$ cat src/rtl/div_pkg.sv
// Shared constants for the repeated-subtraction divider: default operand width
// and controller state encodings.
package div_pkg;

  localparam int unsigned DIV_WIDTH = 16;

  localparam logic [1:0] ST_IDLE_ENC  = 2'd0;
  localparam logic [1:0] ST_LOADB_ENC = 2'd1;
  localparam logic [1:0] ST_RUN_ENC   = 2'd2;
  localparam logic [1:0] ST_DONE_ENC  = 2'd3;

  typedef enum logic [1:0] {
    ST_IDLE  = ST_IDLE_ENC,
    ST_LOADB = ST_LOADB_ENC,
    ST_RUN   = ST_RUN_ENC,
    ST_DONE  = ST_DONE_ENC
  } div_state_e;

endpackage : div_pkg

$ cat src/rtl/div_datapath.sv
// Divider datapath: remainder, divisor and quotient registers plus the
// guarded subtractor and the compare/zero status fed back to the controller.
module div_datapath
  import div_pkg::*;
#(
  parameter int unsigned WIDTH = DIV_WIDTH
) (
  input  logic             clk,
  input  logic             rst,
  input  logic             load_a_i,
  input  logic             load_b_i,
  input  logic             dec_i,
  input  logic [WIDTH-1:0] datain_i,
  output logic [WIDTH-1:0] quotient_o,
  output logic [WIDTH-1:0] remainder_o,
  output logic             ge_o,
  output logic             eqz_o
);

  localparam logic [WIDTH-1:0] ONE  = WIDTH'(1);
  localparam logic [WIDTH-1:0] ZERO = WIDTH'(0);

  logic [WIDTH-1:0] rem_q, rem_d;
  logic [WIDTH-1:0] dvs_q, dvs_d;
  logic [WIDTH-1:0] quo_q, quo_d;

  // Next-state for remainder/quotient (load or subtract step) and divisor (load).
  always_comb begin
    rem_d = rem_q;
    quo_d = quo_q;
    dvs_d = dvs_q;
    if (load_a_i) begin
      rem_d = datain_i;
      quo_d = ZERO;
    end else if (dec_i) begin
      rem_d = rem_q - dvs_q;
      quo_d = quo_q + ONE;
    end else begin
      rem_d = rem_q;
      quo_d = quo_q;
    end
    if (load_b_i) begin
      dvs_d = datain_i;
    end else begin
      dvs_d = dvs_q;
    end
  end

  // Datapath registers.
  always_ff @(posedge clk or posedge rst) begin
    if (rst) begin
      rem_q <= ZERO;
      dvs_q <= ZERO;
      quo_q <= ZERO;
    end else begin
      rem_q <= rem_d;
      dvs_q <= dvs_d;
      quo_q <= quo_d;
    end
  end

  assign ge_o        = (rem_q >= dvs_q);
  assign eqz_o       = (dvs_q == ZERO);
  assign quotient_o  = quo_q;
  assign remainder_o = rem_q;

endmodule : div_datapath

$ cat src/rtl/div_repsub.sv
// Unsigned repeated-subtraction divider: controller FSM driving div_datapath.
// Operands arrive on one bus in consecutive cycles; results come with a done pulse.
module div_repsub
  import div_pkg::*;
#(
  parameter int unsigned WIDTH = DIV_WIDTH
) (
  input  logic             clk,
  input  logic             rst,
  input  logic             start,
  input  logic [WIDTH-1:0] datain,
  output logic             busy,
  output logic             done,
  output logic [WIDTH-1:0] quotient,
  output logic [WIDTH-1:0] remainder,
  output logic             divz
);

  div_state_e state_q, state_d;
  logic       divz_q, divz_d;
  logic       busy_q, busy_d;
  logic       done_q, done_d;
  logic       load_a_s, load_b_s, dec_s;
  logic       ge_s, eqz_s;

  div_datapath #(
    .WIDTH(WIDTH)
  ) u_datapath (
    .clk         (clk),
    .rst         (rst),
    .load_a_i    (load_a_s),
    .load_b_i    (load_b_s),
    .dec_i       (dec_s),
    .datain_i    (datain),
    .quotient_o  (quotient),
    .remainder_o (remainder),
    .ge_o        (ge_s),
    .eqz_o       (eqz_s)
  );

  // Controller next-state, datapath strobes and divide-by-zero flag.
  always_comb begin
    state_d  = state_q;
    divz_d   = divz_q;
    load_a_s = 1'b0;
    load_b_s = 1'b0;
    dec_s    = 1'b0;
    case (state_q)
      ST_IDLE: begin
        if (start) begin
          load_a_s = 1'b1;
          divz_d   = 1'b0;
          state_d  = ST_LOADB;
        end else begin
          state_d  = ST_IDLE;
        end
      end
      ST_LOADB: begin
        load_b_s = 1'b1;
        state_d  = ST_RUN;
      end
      ST_RUN: begin
        // Zero divisor is tested first: with divisor 0 the compare is always true.
        if (eqz_s) begin
          divz_d  = 1'b1;
          state_d = ST_DONE;
        end else if (ge_s) begin
          dec_s   = 1'b1;
          state_d = ST_RUN;
        end else begin
          state_d = ST_DONE;
        end
      end
      ST_DONE: begin
        state_d = ST_IDLE;
      end
      default: begin
        state_d = ST_IDLE;
      end
    endcase
  end

  assign busy_d = (state_d != ST_IDLE);
  assign done_d = (state_d == ST_DONE);

  // State and registered status outputs.
  always_ff @(posedge clk or posedge rst) begin
    if (rst) begin
      state_q <= ST_IDLE;
      divz_q  <= 1'b0;
      busy_q  <= 1'b0;
      done_q  <= 1'b0;
    end else begin
      state_q <= state_d;
      divz_q  <= divz_d;
      busy_q  <= busy_d;
      done_q  <= done_d;
    end
  end

  assign busy = busy_q;
  assign done = done_q;
  assign divz = divz_q;

endmodule : div_repsub

$ cat config.mk
export PLATFORM = asap7
export DESIGN_NAME = div_repsub
export DESIGN_NICKNAME = d
export VERILOG_FILES = /design/src/rtl/div_pkg.sv /design/src/rtl/div_datapath.sv /design/src/rtl/div_repsub.sv
export SDC_FILE = /design/constraint.sdc
export NUM_CORES = 1
export LEC_CHECK = 0
export BUFFER_PORTS_ARGS = -buffer_cell BUFx2_ASAP7_75t_R
export CORE_MARGIN = 0.5
export CORE_UTILIZATION = 27
export CORNER = TC
export DETAILED_ROUTE_END_ITERATION = 8
export PLACE_DENSITY = 0.5
export SLEW_MARGIN = 20
export SYNTH_ARGS = -nofsm -noshare
export SYNTH_HDL_FRONTEND = slang
export SYNTH_HIERARCHICAL = 1
export SYNTH_MINIMUM_KEEP_SIZE = 0
export SYNTH_SLANG_ARGS = --single-unit
$ cat constraint.sdc
# times in ps, capacitances in fF
create_clock -name clk -period 510 [get_ports clk]
set_input_delay 51 -clock clk [delete_from_list [all_inputs] [get_ports clk]]
set_output_delay 51 -clock clk [all_outputs]
set_load 1 [all_outputs]
==> results of run 1 <==
[cell families after synthesis]
logic type                 after synthesis  share of synthesized area (%)
and+or+nand+nor                        142                           24.2
AOI/OAI and AO/OA                       96                           20.1
buffers and inverters                   75                           7.43
DFF                                     53                           36.8
xor gates and xnor gates                31                           9.17
adders and majority gates                8                           2.06
other                                    2                          0.160
[metal layers]
metal	up-vias	wire length [um]	part of all wire, %	GRT usage, %
M2	2386	538	44	15.8
M3	159	581	48	12.7
M1	1566	-	-	-
M5	0	29	2.4	1.45
M6	0	0	0	0
M4	34	71	5.8	1.67
M7	-	0	0	0
[metrics by stage]
step / area, um2 / setup TNS [ps]
final: 66.0 / -17.9
after global routing: 66.0 / -131
after CTS: 65.7 / -19.9
after detailed placement: 64.7 / -10.6
after global placement: 64.7 / -2.20
after floorplan: 56.9 / -136
[layout make-up]
class | count | area share (%)
Multi-Input combinational cell | 277 | 46.0
Sequential cell | 53 | 30.4
Timing Repair Buffer | 84 | 10.0
Tap cell | 104 | 4.60
Inverter | 59 | 4.20
Tie cell | 53 | 3.51
Clock buffer | 5 | 0.773
Clock inverter | 3 | 0.486
[registers in the layout, indices dropped and copies added, names as in the netlist]
| signal | flops |
|---|---|
| busy | 1 |
| divz | 1 |
| done | 1 |
| state_q | 2 |
| u_datapath/dvs_q | 16 |
| u_datapath/quotient_o | 16 |
| u_datapath/remainder_o | 16 |
[synth_stat cells (all sizes together) (9+ instances only)]
cell / instances
AND2: 32
OA21: 26
XNOR2: 26
NAND2: 34
DFFASRHQN: 53
AO21: 20
OA211: 14
OR3: 23
AND3: 22
OAI21: 11
BUF: 16
INV: 59
OR2: 9
[worst max-delay path by stage]
stage                   startpoint                        end  cells past startpoint  slack (ps)
2_1_floorplan  u_datapath/dvs_q[0]  u_datapath/quotient_o[15]                     18         -64
3_3_place_gp   u_datapath/dvs_q[0]  u_datapath/quotient_o[15]                     17          -2
3_5_place_dp   u_datapath/dvs_q[0]  u_datapath/quotient_o[15]                     17          -9
4_1_cts        u_datapath/dvs_q[0]  u_datapath/quotient_o[15]                     17         -15
5_1_grt        u_datapath/dvs_q[0]  u_datapath/quotient_o[15]                     17         -31
6_report       u_datapath/dvs_q[0]  u_datapath/quotient_o[15]                     17         -14
[power groups by stage]
stage / Combinational [uW] / Sequential [uW] / Clock, uW
5_1_grt: 667 / 233 / 73.5
6_report: 637 / 229 / 68.5
4_1_cts: 635 / 229 / 70.5
3_3_place_gp: 629 / 232 / 0
3_5_place_dp: 631 / 233 / 0
2_1_floorplan: 524 / 226 / 0
[worst max-delay path, cell delays in order (launching register included)]
cell and delay, ps:
DFFASRHQNx1 65, INVx1 14, AND2x2 25, FAx1 29, MAJx2 35, MAJx2 25
AO21x1 22, AO21x1 22, AO21x1 22, MAJx2 25, AND4x2 44, INVx4 10
OR3x1 30, OR3x1 34, OR3x1 32, OR3x1 37, XNOR2x1 16, AND2x4 20
[timing repair]
action,4_1_cts,5_1_grt
resized for setup,0,2
pin swaps,6,3
setup buffers,1,3
gates cloned,0,0
endpoints found under the hold margin,5,0
setup endpoints to repair,3,7
hold buffers,1,0
==> run metrics, run 1 <==
GRT Util Overall 6.48%; Non-Filler Instances 638; Post-synth ARST share 100%; worst hold stages 2; via count 4,145; I/O Buffers 53; Ports 54; Internal Power 540 uW; Main synth FF type DFFASRHQNx1; post-synth top area share 36.8%; worst relative slew slack 30.3%; final hold vios 0; Clk pin slew, worst setup/hold paths 35 ps; drt pass-1 iters 3; reg2reg path depth 17; DRC 0; Finish-stage setup viols 4; Worst R2R Start u_datapath/dvs_q[0]; Finished Core Util 33.2%; routability congestion estimate 0.544; CTS H-Tree Depth 2; commonest cells after routing, fill and taps aside 54 x BUFx2, 53 x DFFASRHQNx1, 53 x TIEHIx1; WP data required 557 ps; mean post-synth cell area 0.134 um2; area occupied by multi-input gates 30.3 um2; worst slew pin tran 223 ps; sw power 394 uW; crit start category flop; worst hold endpoint u_datapath/dvs_q[6]; pin count of the biggest net entering global routing 49; Die W 15.2 um; CP Capture Type flop; crit path max fanout 2; vias per cell 6.50; FF-to-FF setup slack -14 ps; vias in the first global route 3,780; hold crit path type input port to flop; post-DR wirelength/cell 1.91 um; VDD IR max 2.97 mV; Area contributors post-synth DFFASRHQNx1 37%, XNOR2x2 7.1%, NAND2x1 5.5%, AND2x2 5.0%, OA21x2 4.9%; Reg power frac 24.5%; Area Overhead vs Synth 21.0%; Post-Route WL 1.22 mm; post-DP HPWL 894 um; Worst-Skew Late Latency 63 ps; CTS Buffer Depth 2; post-route setup slack -14.2 ps; Yosys reg bits 53; Leak 0.0485 uW; FILL cells 999; max_cap viols 0; minimum clock period 524 ps; first-pass GRT wire length 1.89 mm; RSZ-0062 raised after global routing true; Pins Over Slew Limit 0; Clock Sink Count 53; nets 553; outcome complete, but fails checks; Post-DRT Antenna Nets 0; hold_ws 5.15 ps; Netlist cell types 46; Die ar. 231 um2; Initial Utilization 27.5%; pwr/cell area 14,200 nW/um2; Clock Power Share 7.3%; CTS root buf BUFx4; Mapped Area 54.6 um2; fmax 1.91 GHz; leading cell type in the layout, fill and taps excluded BUFx2; Register Area 20.1 um2; sw frac 42.2%; clock skew 5.12 ps; yosys warns 33; CTS tree done; hold path start datain[6]; CP Class flop to flop; die height 15.2 um; CTS Buf Count 5; Rows 52; CP arrival 571 ps; Seq/Total Area, Yosys 36.8%; power consumption 934 uW; cell count after placement 625; period utilization 103%; ratio of cells with drive above 1 in the final layout 42.3%; Reg-to-Reg End u_datapath/quotient_o[15]; antenna diode count 0; Logic pwr share 68.2%; DRT iter0 DRCs 74; Post-Synthesis Cells 407; Synth area leader DFFASRHQNx1; failing checks setup timing; pre-CTS setup slack -9.14 ps; Core Area 199 um2; total gr overflow 0
(Power assumes the default switching activity.)
==> inputs of run 2 (changes only) <==
--- a/config.mk
+++ b/config.mk
@@ -6,11 +6,12 @@
 export NUM_CORES = 1
 export LEC_CHECK = 0
 export BUFFER_PORTS_ARGS = -buffer_cell BUFx2_ASAP7_75t_R
+export CORE_ASPECT_RATIO = 2
 export CORE_MARGIN = 0.5
-export CORE_UTILIZATION = 27
+export CORE_UTILIZATION = 38
 export CORNER = TC
 export DETAILED_ROUTE_END_ITERATION = 8
-export PLACE_DENSITY = 0.5
+export PLACE_DENSITY = 0.63
 export SLEW_MARGIN = 20
 export SYNTH_ARGS = -nofsm -noshare
 export SYNTH_HDL_FRONTEND = slang
==> run metrics, run 2 (synthesized netlist as in run 1, its figures left out) <==
via count 4,166 (was 4,145); minimum clock period 519 ps (was 524 ps); delay-heaviest family, CP simple AND/OR/NAND/NOR gates (unchanged); post-DP HPWL 952 um (was 894 um); pwr/cell area 14,100 nW/um2 (was 14,200 nW/um2); nets 554 (was 553); Area Overhead vs Synth 22.1% (was 21.0%); vias per cell 6.32 (was 6.50); M3 wire length 757 um (was 581 um); antenna diode count 0 (unchanged); worst hold stages 2 (unchanged); outcome complete, but fails checks (unchanged); hold crit path type input port to flop (unchanged); Worst-Skew Late Latency 61 ps (was 63 ps); Die W 9.47 um (was 15.2 um); CTS H-Tree Depth 2 (unchanged); leading cell type in the layout, fill and taps excluded BUFx2 (unchanged); commonest cells after routing, fill and taps aside 54 x BUFx2, 53 x DFFASRHQNx1, 53 x TIEHIx1 (unchanged); DRT iter0 DRCs 92 (was 74); WP data required 557 ps (about the same); fmax 1.93 GHz (was 1.91 GHz); die height 17.9 um (was 15.2 um); period utilization 102% (was 103%); M4 WL 58 um (was 71 um); failing checks setup timing (unchanged); FF-to-FF setup slack -9 ps (was -14 ps); Rows 62 (was 52); vias in the first global route 4,092 (was 3,780); I/O Buffers 53 (unchanged); Leak 0.0485 uW (about the same); M2 wire length 378 um (was 538 um); worst-path cell chain INVx1 -> AND2x2 -> FAx1 -> MAJx2 -> MAJx2 -> AO21x1 -> AO21x1 -> AO21x1 -> MAJx2 -> AND4x2 -> INVx4 -> OR3x1 -> OR3x1 -> OR3x1 -> OR3x1 -> XNOR2x1 -> AND2x4 (unchanged); Ports 54 (unchanged); CP Capture Type flop (unchanged); Non-Filler Instances 659 (was 638); Core Area 141 um2 (was 199 um2); worst hold endpoint u_datapath/remainder_o[4] (was u_datapath/dvs_q[6]); ratio of cells with drive above 1 in the final layout 42.4% (was 42.3%); post_cts resized 0 (unchanged); Area after DPL 65.2 um2 (was 64.7 um2); Worst path slowest cell DFFASRHQNx1 (unchanged); GRT Util Overall 9.38% (was 6.48%); final hold vios 0 (unchanged); pin count of the biggest net entering global routing 49 (unchanged); drt pass-1 iters 2 (was 3); Post-DRT Antenna Nets 0 (unchanged); routability congestion estimate 0.599 (was 0.544); post-DR wirelength/cell 1.89 um (was 1.91 um); Reg-to-Reg End u_datapath/quotient_o[15] (unchanged); CTS tree done (unchanged); Initial Utilization 38.7% (was 27.5%); Clock Sink Count 53 (unchanged); worst slew pin tran 231 ps (was 223 ps); Pins Over Slew Limit 0 (unchanged); Buf+Inv Stages, Crit Path 2 (unchanged); Finished Core Util 47.2% (was 33.2%); CTS Buffer Depth 2 (unchanged); Clk pin slew, worst setup/hold paths 29 ps (was 35 ps); clock skew 4.78 ps (was 5.12 ps); max incr delay on CP 63 ps (was 65 ps); hold_ws 8.32 ps (was 5.15 ps); hold path start datain[4] (was datain[6]); post-route setup slack -9.24 ps (was -14.2 ps); Finish-stage setup viols 1 (was 4); worst relative slew slack 27.7% (was 30.3%); crit path max fanout 2 (unchanged); Worst R2R Start u_datapath/dvs_q[0] (unchanged); Die ar. 170 um2 (was 231 um2); max_cap viols 0 (unchanged); cell count after placement 644 (was 625); CP Class flop to flop (unchanged); first-pass GRT wire length 1.99 mm (was 1.89 mm); Most Frequent Cell on Critical Path OR3x1 (unchanged); crit start category flop (unchanged); CTS Buf Count 5 (unchanged); total gr overflow 0 (unchanged); reg2reg path depth 17 (unchanged); post-route cell area 66.6 um2 (was 66.0 um2); RSZ-0062 raised after global routing true (unchanged); Post-Route WL 1.25 mm (was 1.22 mm); DRC 0 (unchanged); CTS root buf BUFx4 (unchanged); VDD IR max 3.72 mV (was 2.97 mV); CP arrival 566 ps (was 571 ps)
-- run 2: cell types whose count changed in the layout (fill, tap and decap cells not counted), sizes merged --
cell	previous run	this run
BUF	89	91
INV	62	61
-- run 2: worst max path at each step --
stage                                   start                        end  slack, ps  cells past startpoint
final                     u_datapath/dvs_q[0]  u_datapath/quotient_o[15]         -9                     17
after global routing      u_datapath/dvs_q[0]  u_datapath/quotient_o[15]        -22                     17
after CTS                 u_datapath/dvs_q[0]  u_datapath/quotient_o[15]         -9                     17
after detailed placement  u_datapath/dvs_q[0]  u_datapath/quotient_o[15]         -7                     17
after global placement    u_datapath/dvs_q[0]  u_datapath/quotient_o[15]         -2                     17
after floorplan           u_datapath/dvs_q[0]  u_datapath/quotient_o[15]        -64                     18
-- run 2: metrics by stage --
| stage | setup TNS [ps] | total power (uW) | setup WS [ps] |
|---|---|---|---|
| floorplan | -136 | 750 | -63.8 |
| global placement | -1.99 | 857 | -1.99 |
| detailed placement | -7.83 | 863 | -6.96 |
| CTS | -9.33 | 934 | -9.33 |
| global route | -62.6 | 975 | -21.5 |
| finish | -9.24 | 939 | -9.24 |
-- run 2: power breakdown --
group	internal, uW	switching [uW]
clock network	26.3	41.9
logic	343	297
registers	175	56.1
total	544	395
-- run 2: what timing repair did --
| action | CTS | global route |
|---|---|---|
| pin swaps | 1 | 4 |
| hold buffers | 1 | 0 |
| setup endpoints to repair | 2 | 7 |
| setup buffers | 1 | 5 |
| hold endpoints to repair | 5 | 0 |
-- run 2: layout make-up --
type	instances	area, um2
Clock inverter	2	0.160
Inverter	59	2.77
Tap cell	124	3.62
Multi-Input combinational cell	277	30.3
Sequential cell	53	20.1
Tie cell	53	2.32
Clock buffer	6	0.685
Fill cell	814	74.4
Timing Repair Buffer	85	6.65
-- run 2: worst register-to-register path, stage delays in order, from the launching register on --
cell,delay (ps)
DFFASRHQNx1,63
INVx1,14
AND2x2,25
FAx1,30
MAJx2,35
MAJx2,26
AO21x1,21
AO21x1,22
AO21x1,22
MAJx2,25
AND4x2,43
INVx4,9
OR3x1,30
OR3x1,34
OR3x1,33
OR3x1,38
XNOR2x1,16
AND2x4,21
-- run 2: metal layers --
metal,global-route usage [%],share of wire [%]
M7,0,0
M6,0,0
M5,3.36,4.2
M4,1.22,4.7
M3,23.7,61
M2,16.2,30
==> inputs of run 3 (changes only) <==
--- a/config.mk
+++ b/config.mk
@@ -7,7 +7,6 @@
 export LEC_CHECK = 0
 export BUFFER_PORTS_ARGS = -buffer_cell BUFx2_ASAP7_75t_R
 export CORE_ASPECT_RATIO = 2
-export CORE_MARGIN = 0.5
 export CORE_UTILIZATION = 38
 export CORNER = TC
 export DETAILED_ROUTE_END_ITERATION = 8
==> run metrics, run 3 (synthesized netlist as in run 1, its figures left out) <==
Ports 54 (unchanged); first-pass GRT wire length 1.95 mm (was 1.99 mm); worst slew pin tran 224 ps (was 231 ps); GRT Util Overall 7.72% (was 9.38%); reg2reg path depth 17 (unchanged); Rows 62 (unchanged); CP Class flop to flop (unchanged); hold crit path type input port to flop (unchanged); Finished Core Util 47.3% (was 47.2%); vias in the first global route 3,980 (was 4,092); crit path max fanout 3 (was 2); minimum clock period 517 ps (was 519 ps); total gr overflow 0 (unchanged); failing checks setup timing (unchanged); via count 4,063 (was 4,166); post-route setup slack -7.46 ps (was -9.24 ps); nets 554 (unchanged); CTS H-Tree Depth 2 (unchanged); RSZ-0062 raised after global routing true (unchanged); M3 wire length 748 um (was 757 um); commonest cells after routing, fill and taps aside 54 x BUFx2, 53 x DFFASRHQNx1, 53 x TIEHIx1 (unchanged); Clk pin slew, worst setup/hold paths 33 ps (was 29 ps); Core Area 141 um2 (unchanged); clock skew 5.62 ps (was 4.78 ps); outcome complete, but fails checks (unchanged); pre-CTS setup slack -5.33 ps (was -6.96 ps); Leak 0.0486 uW (was 0.0485 uW); power consumption 949 uW (was 939 uW); max_cap viols 0 (unchanged); routability congestion estimate 0.592 (was 0.599); antenna diode count 0 (unchanged); post-DR wirelength/cell 1.86 um (was 1.89 um); Die ar. 198 um2 (was 170 um2); vias per cell 6.17 (was 6.32); CP arrival 566 ps (about the same); M4 WL 68 um (was 58 um); leading cell type in the layout, fill and taps excluded BUFx2 (unchanged); Worst-Skew Late Latency 62 ps (was 61 ps); CTS root buf BUFx4 (unchanged); CTS Buffer Depth 2 (unchanged); Die W 10.5 um (was 9.47 um); fmax 1.93 GHz (about the same); pwr/cell area 14,200 nW/um2 (was 14,100 nW/um2); final hold vios 0 (unchanged); worst hold stages 2 (unchanged); worst relative slew slack 30.0% (was 27.7%); die height 18.9 um (was 17.9 um); Clock Sink Count 53 (unchanged); DRT iter0 DRCs 72 (was 92); VDD IR max 3.53 mV (was 3.72 mV); CTS tree done (unchanged); Area Overhead vs Synth 22.2% (was 22.1%); M2 wire length 372 um (was 378 um); Post-Route WL 1.23 mm (was 1.25 mm); CTS Buf Count 5 (unchanged); post_cts resized 0 (unchanged); CP Capture Type flop (unchanged); crit start category flop (unchanged); period utilization 101% (was 102%); I/O Buffers 53 (unchanged); post-DP HPWL 961 um (was 952 um); Finish-stage setup viols 1 (unchanged); DRC 0 (unchanged); Post-DRT Antenna Nets 0 (unchanged); ratio of cells with drive above 1 in the final layout 42.4% (unchanged); WP data required 558 ps (was 557 ps); top routing layer used M5 (unchanged); Initial Utilization 38.7% (unchanged); drt pass-1 iters 4 (was 2); pin count of the biggest net entering global routing 49 (unchanged); Pins Over Slew Limit 0 (unchanged)
## run 3: changes by cell type in the layout (fill, tap and decap cells not counted)
cell    before  now
BUFx10       0    1
INVx6        0    1
INVx3        1    0
BUFx8        1    0
## run 3: worst paths after layout
check                                            end                 startpoint  slack (ps)
hold reg to reg            u_datapath/quotient_o[10]  u_datapath/quotient_o[10]          73
max in group asynchronous   u_datapath/quotient_o[1]                        rst         405
min in group asynchronous                       divz                        rst           9
setup / recovery           u_datapath/quotient_o[15]        u_datapath/dvs_q[0]          -7
hold / removal                  u_datapath/dvs_q[10]                 datain[10]           7
setup reg to reg           u_datapath/quotient_o[15]        u_datapath/dvs_q[0]          -7
## run 3: routing by layer
layer | GRT usage, % | vias to the layer above
M3 | 19.6 | 199
M6 | 0 | 0
M2 | 13.2 | 2263
M7 | 0 | -
M5 | 2.44 | 0
M4 | 1.50 | 33
M1 | - | 1568
## run 3: stage by stage
stage / cells / area [um2] / hold WS, ps / setup TNS, ps
2_1_floorplan: 458 / 56.9 / 40.5 / -136
3_3_place_gp: 646 / 65.3 / 62.9 / -0.727
3_5_place_dp: 646 / 65.3 / 63.0 / -7.13
4_1_cts: 656 / 66.4 / 5.94 / -9.10
5_1_grt: 659 / 66.7 / 4.24 / -75.3
6_report: 659 / 66.7 / 6.97 / -7.46
## run 3: critical path, cell delays in order, from the launching register on
cell,delay (ps)
DFFASRHQNx1,64
INVx1,13
AND2x2,24
FAx1,29
MAJx2,34
MAJx2,25
AO21x1,21
AO21x1,22
AO21x1,22
MAJx2,25
AND4x2,43
INVx4,10
OR3x1,30
OR3x1,34
OR3x1,33
OR3x1,37
XNOR2x1,16
AND2x4,20
## run 3: repair_timing
item / 4_1_cts / 5_1_grt
endpoints found under the setup margin: 1 / 7
hold buffers: 1 / 0
pin swaps: 0 / 2
setup buffers: 1 / 3
hold endpoints to repair: 5 / 0
## run 3: where the power goes
group | switching [uW] | internal [uW]
clock network | 43.9 | 28.5
registers | 52.9 | 175
logic | 299 | 350
total | 396 | 553
## run 3: layout make-up
class                      count  area (um2)
sequential                    53        20.1
inverter                      59        2.77
timing repair buffer          85        6.65
tie                           53        2.32
tap                          124        3.62
clock buffer                   6       0.714
multi-input combinational    277        30.3
fill                         818        74.3
clock inverter                 2       0.204
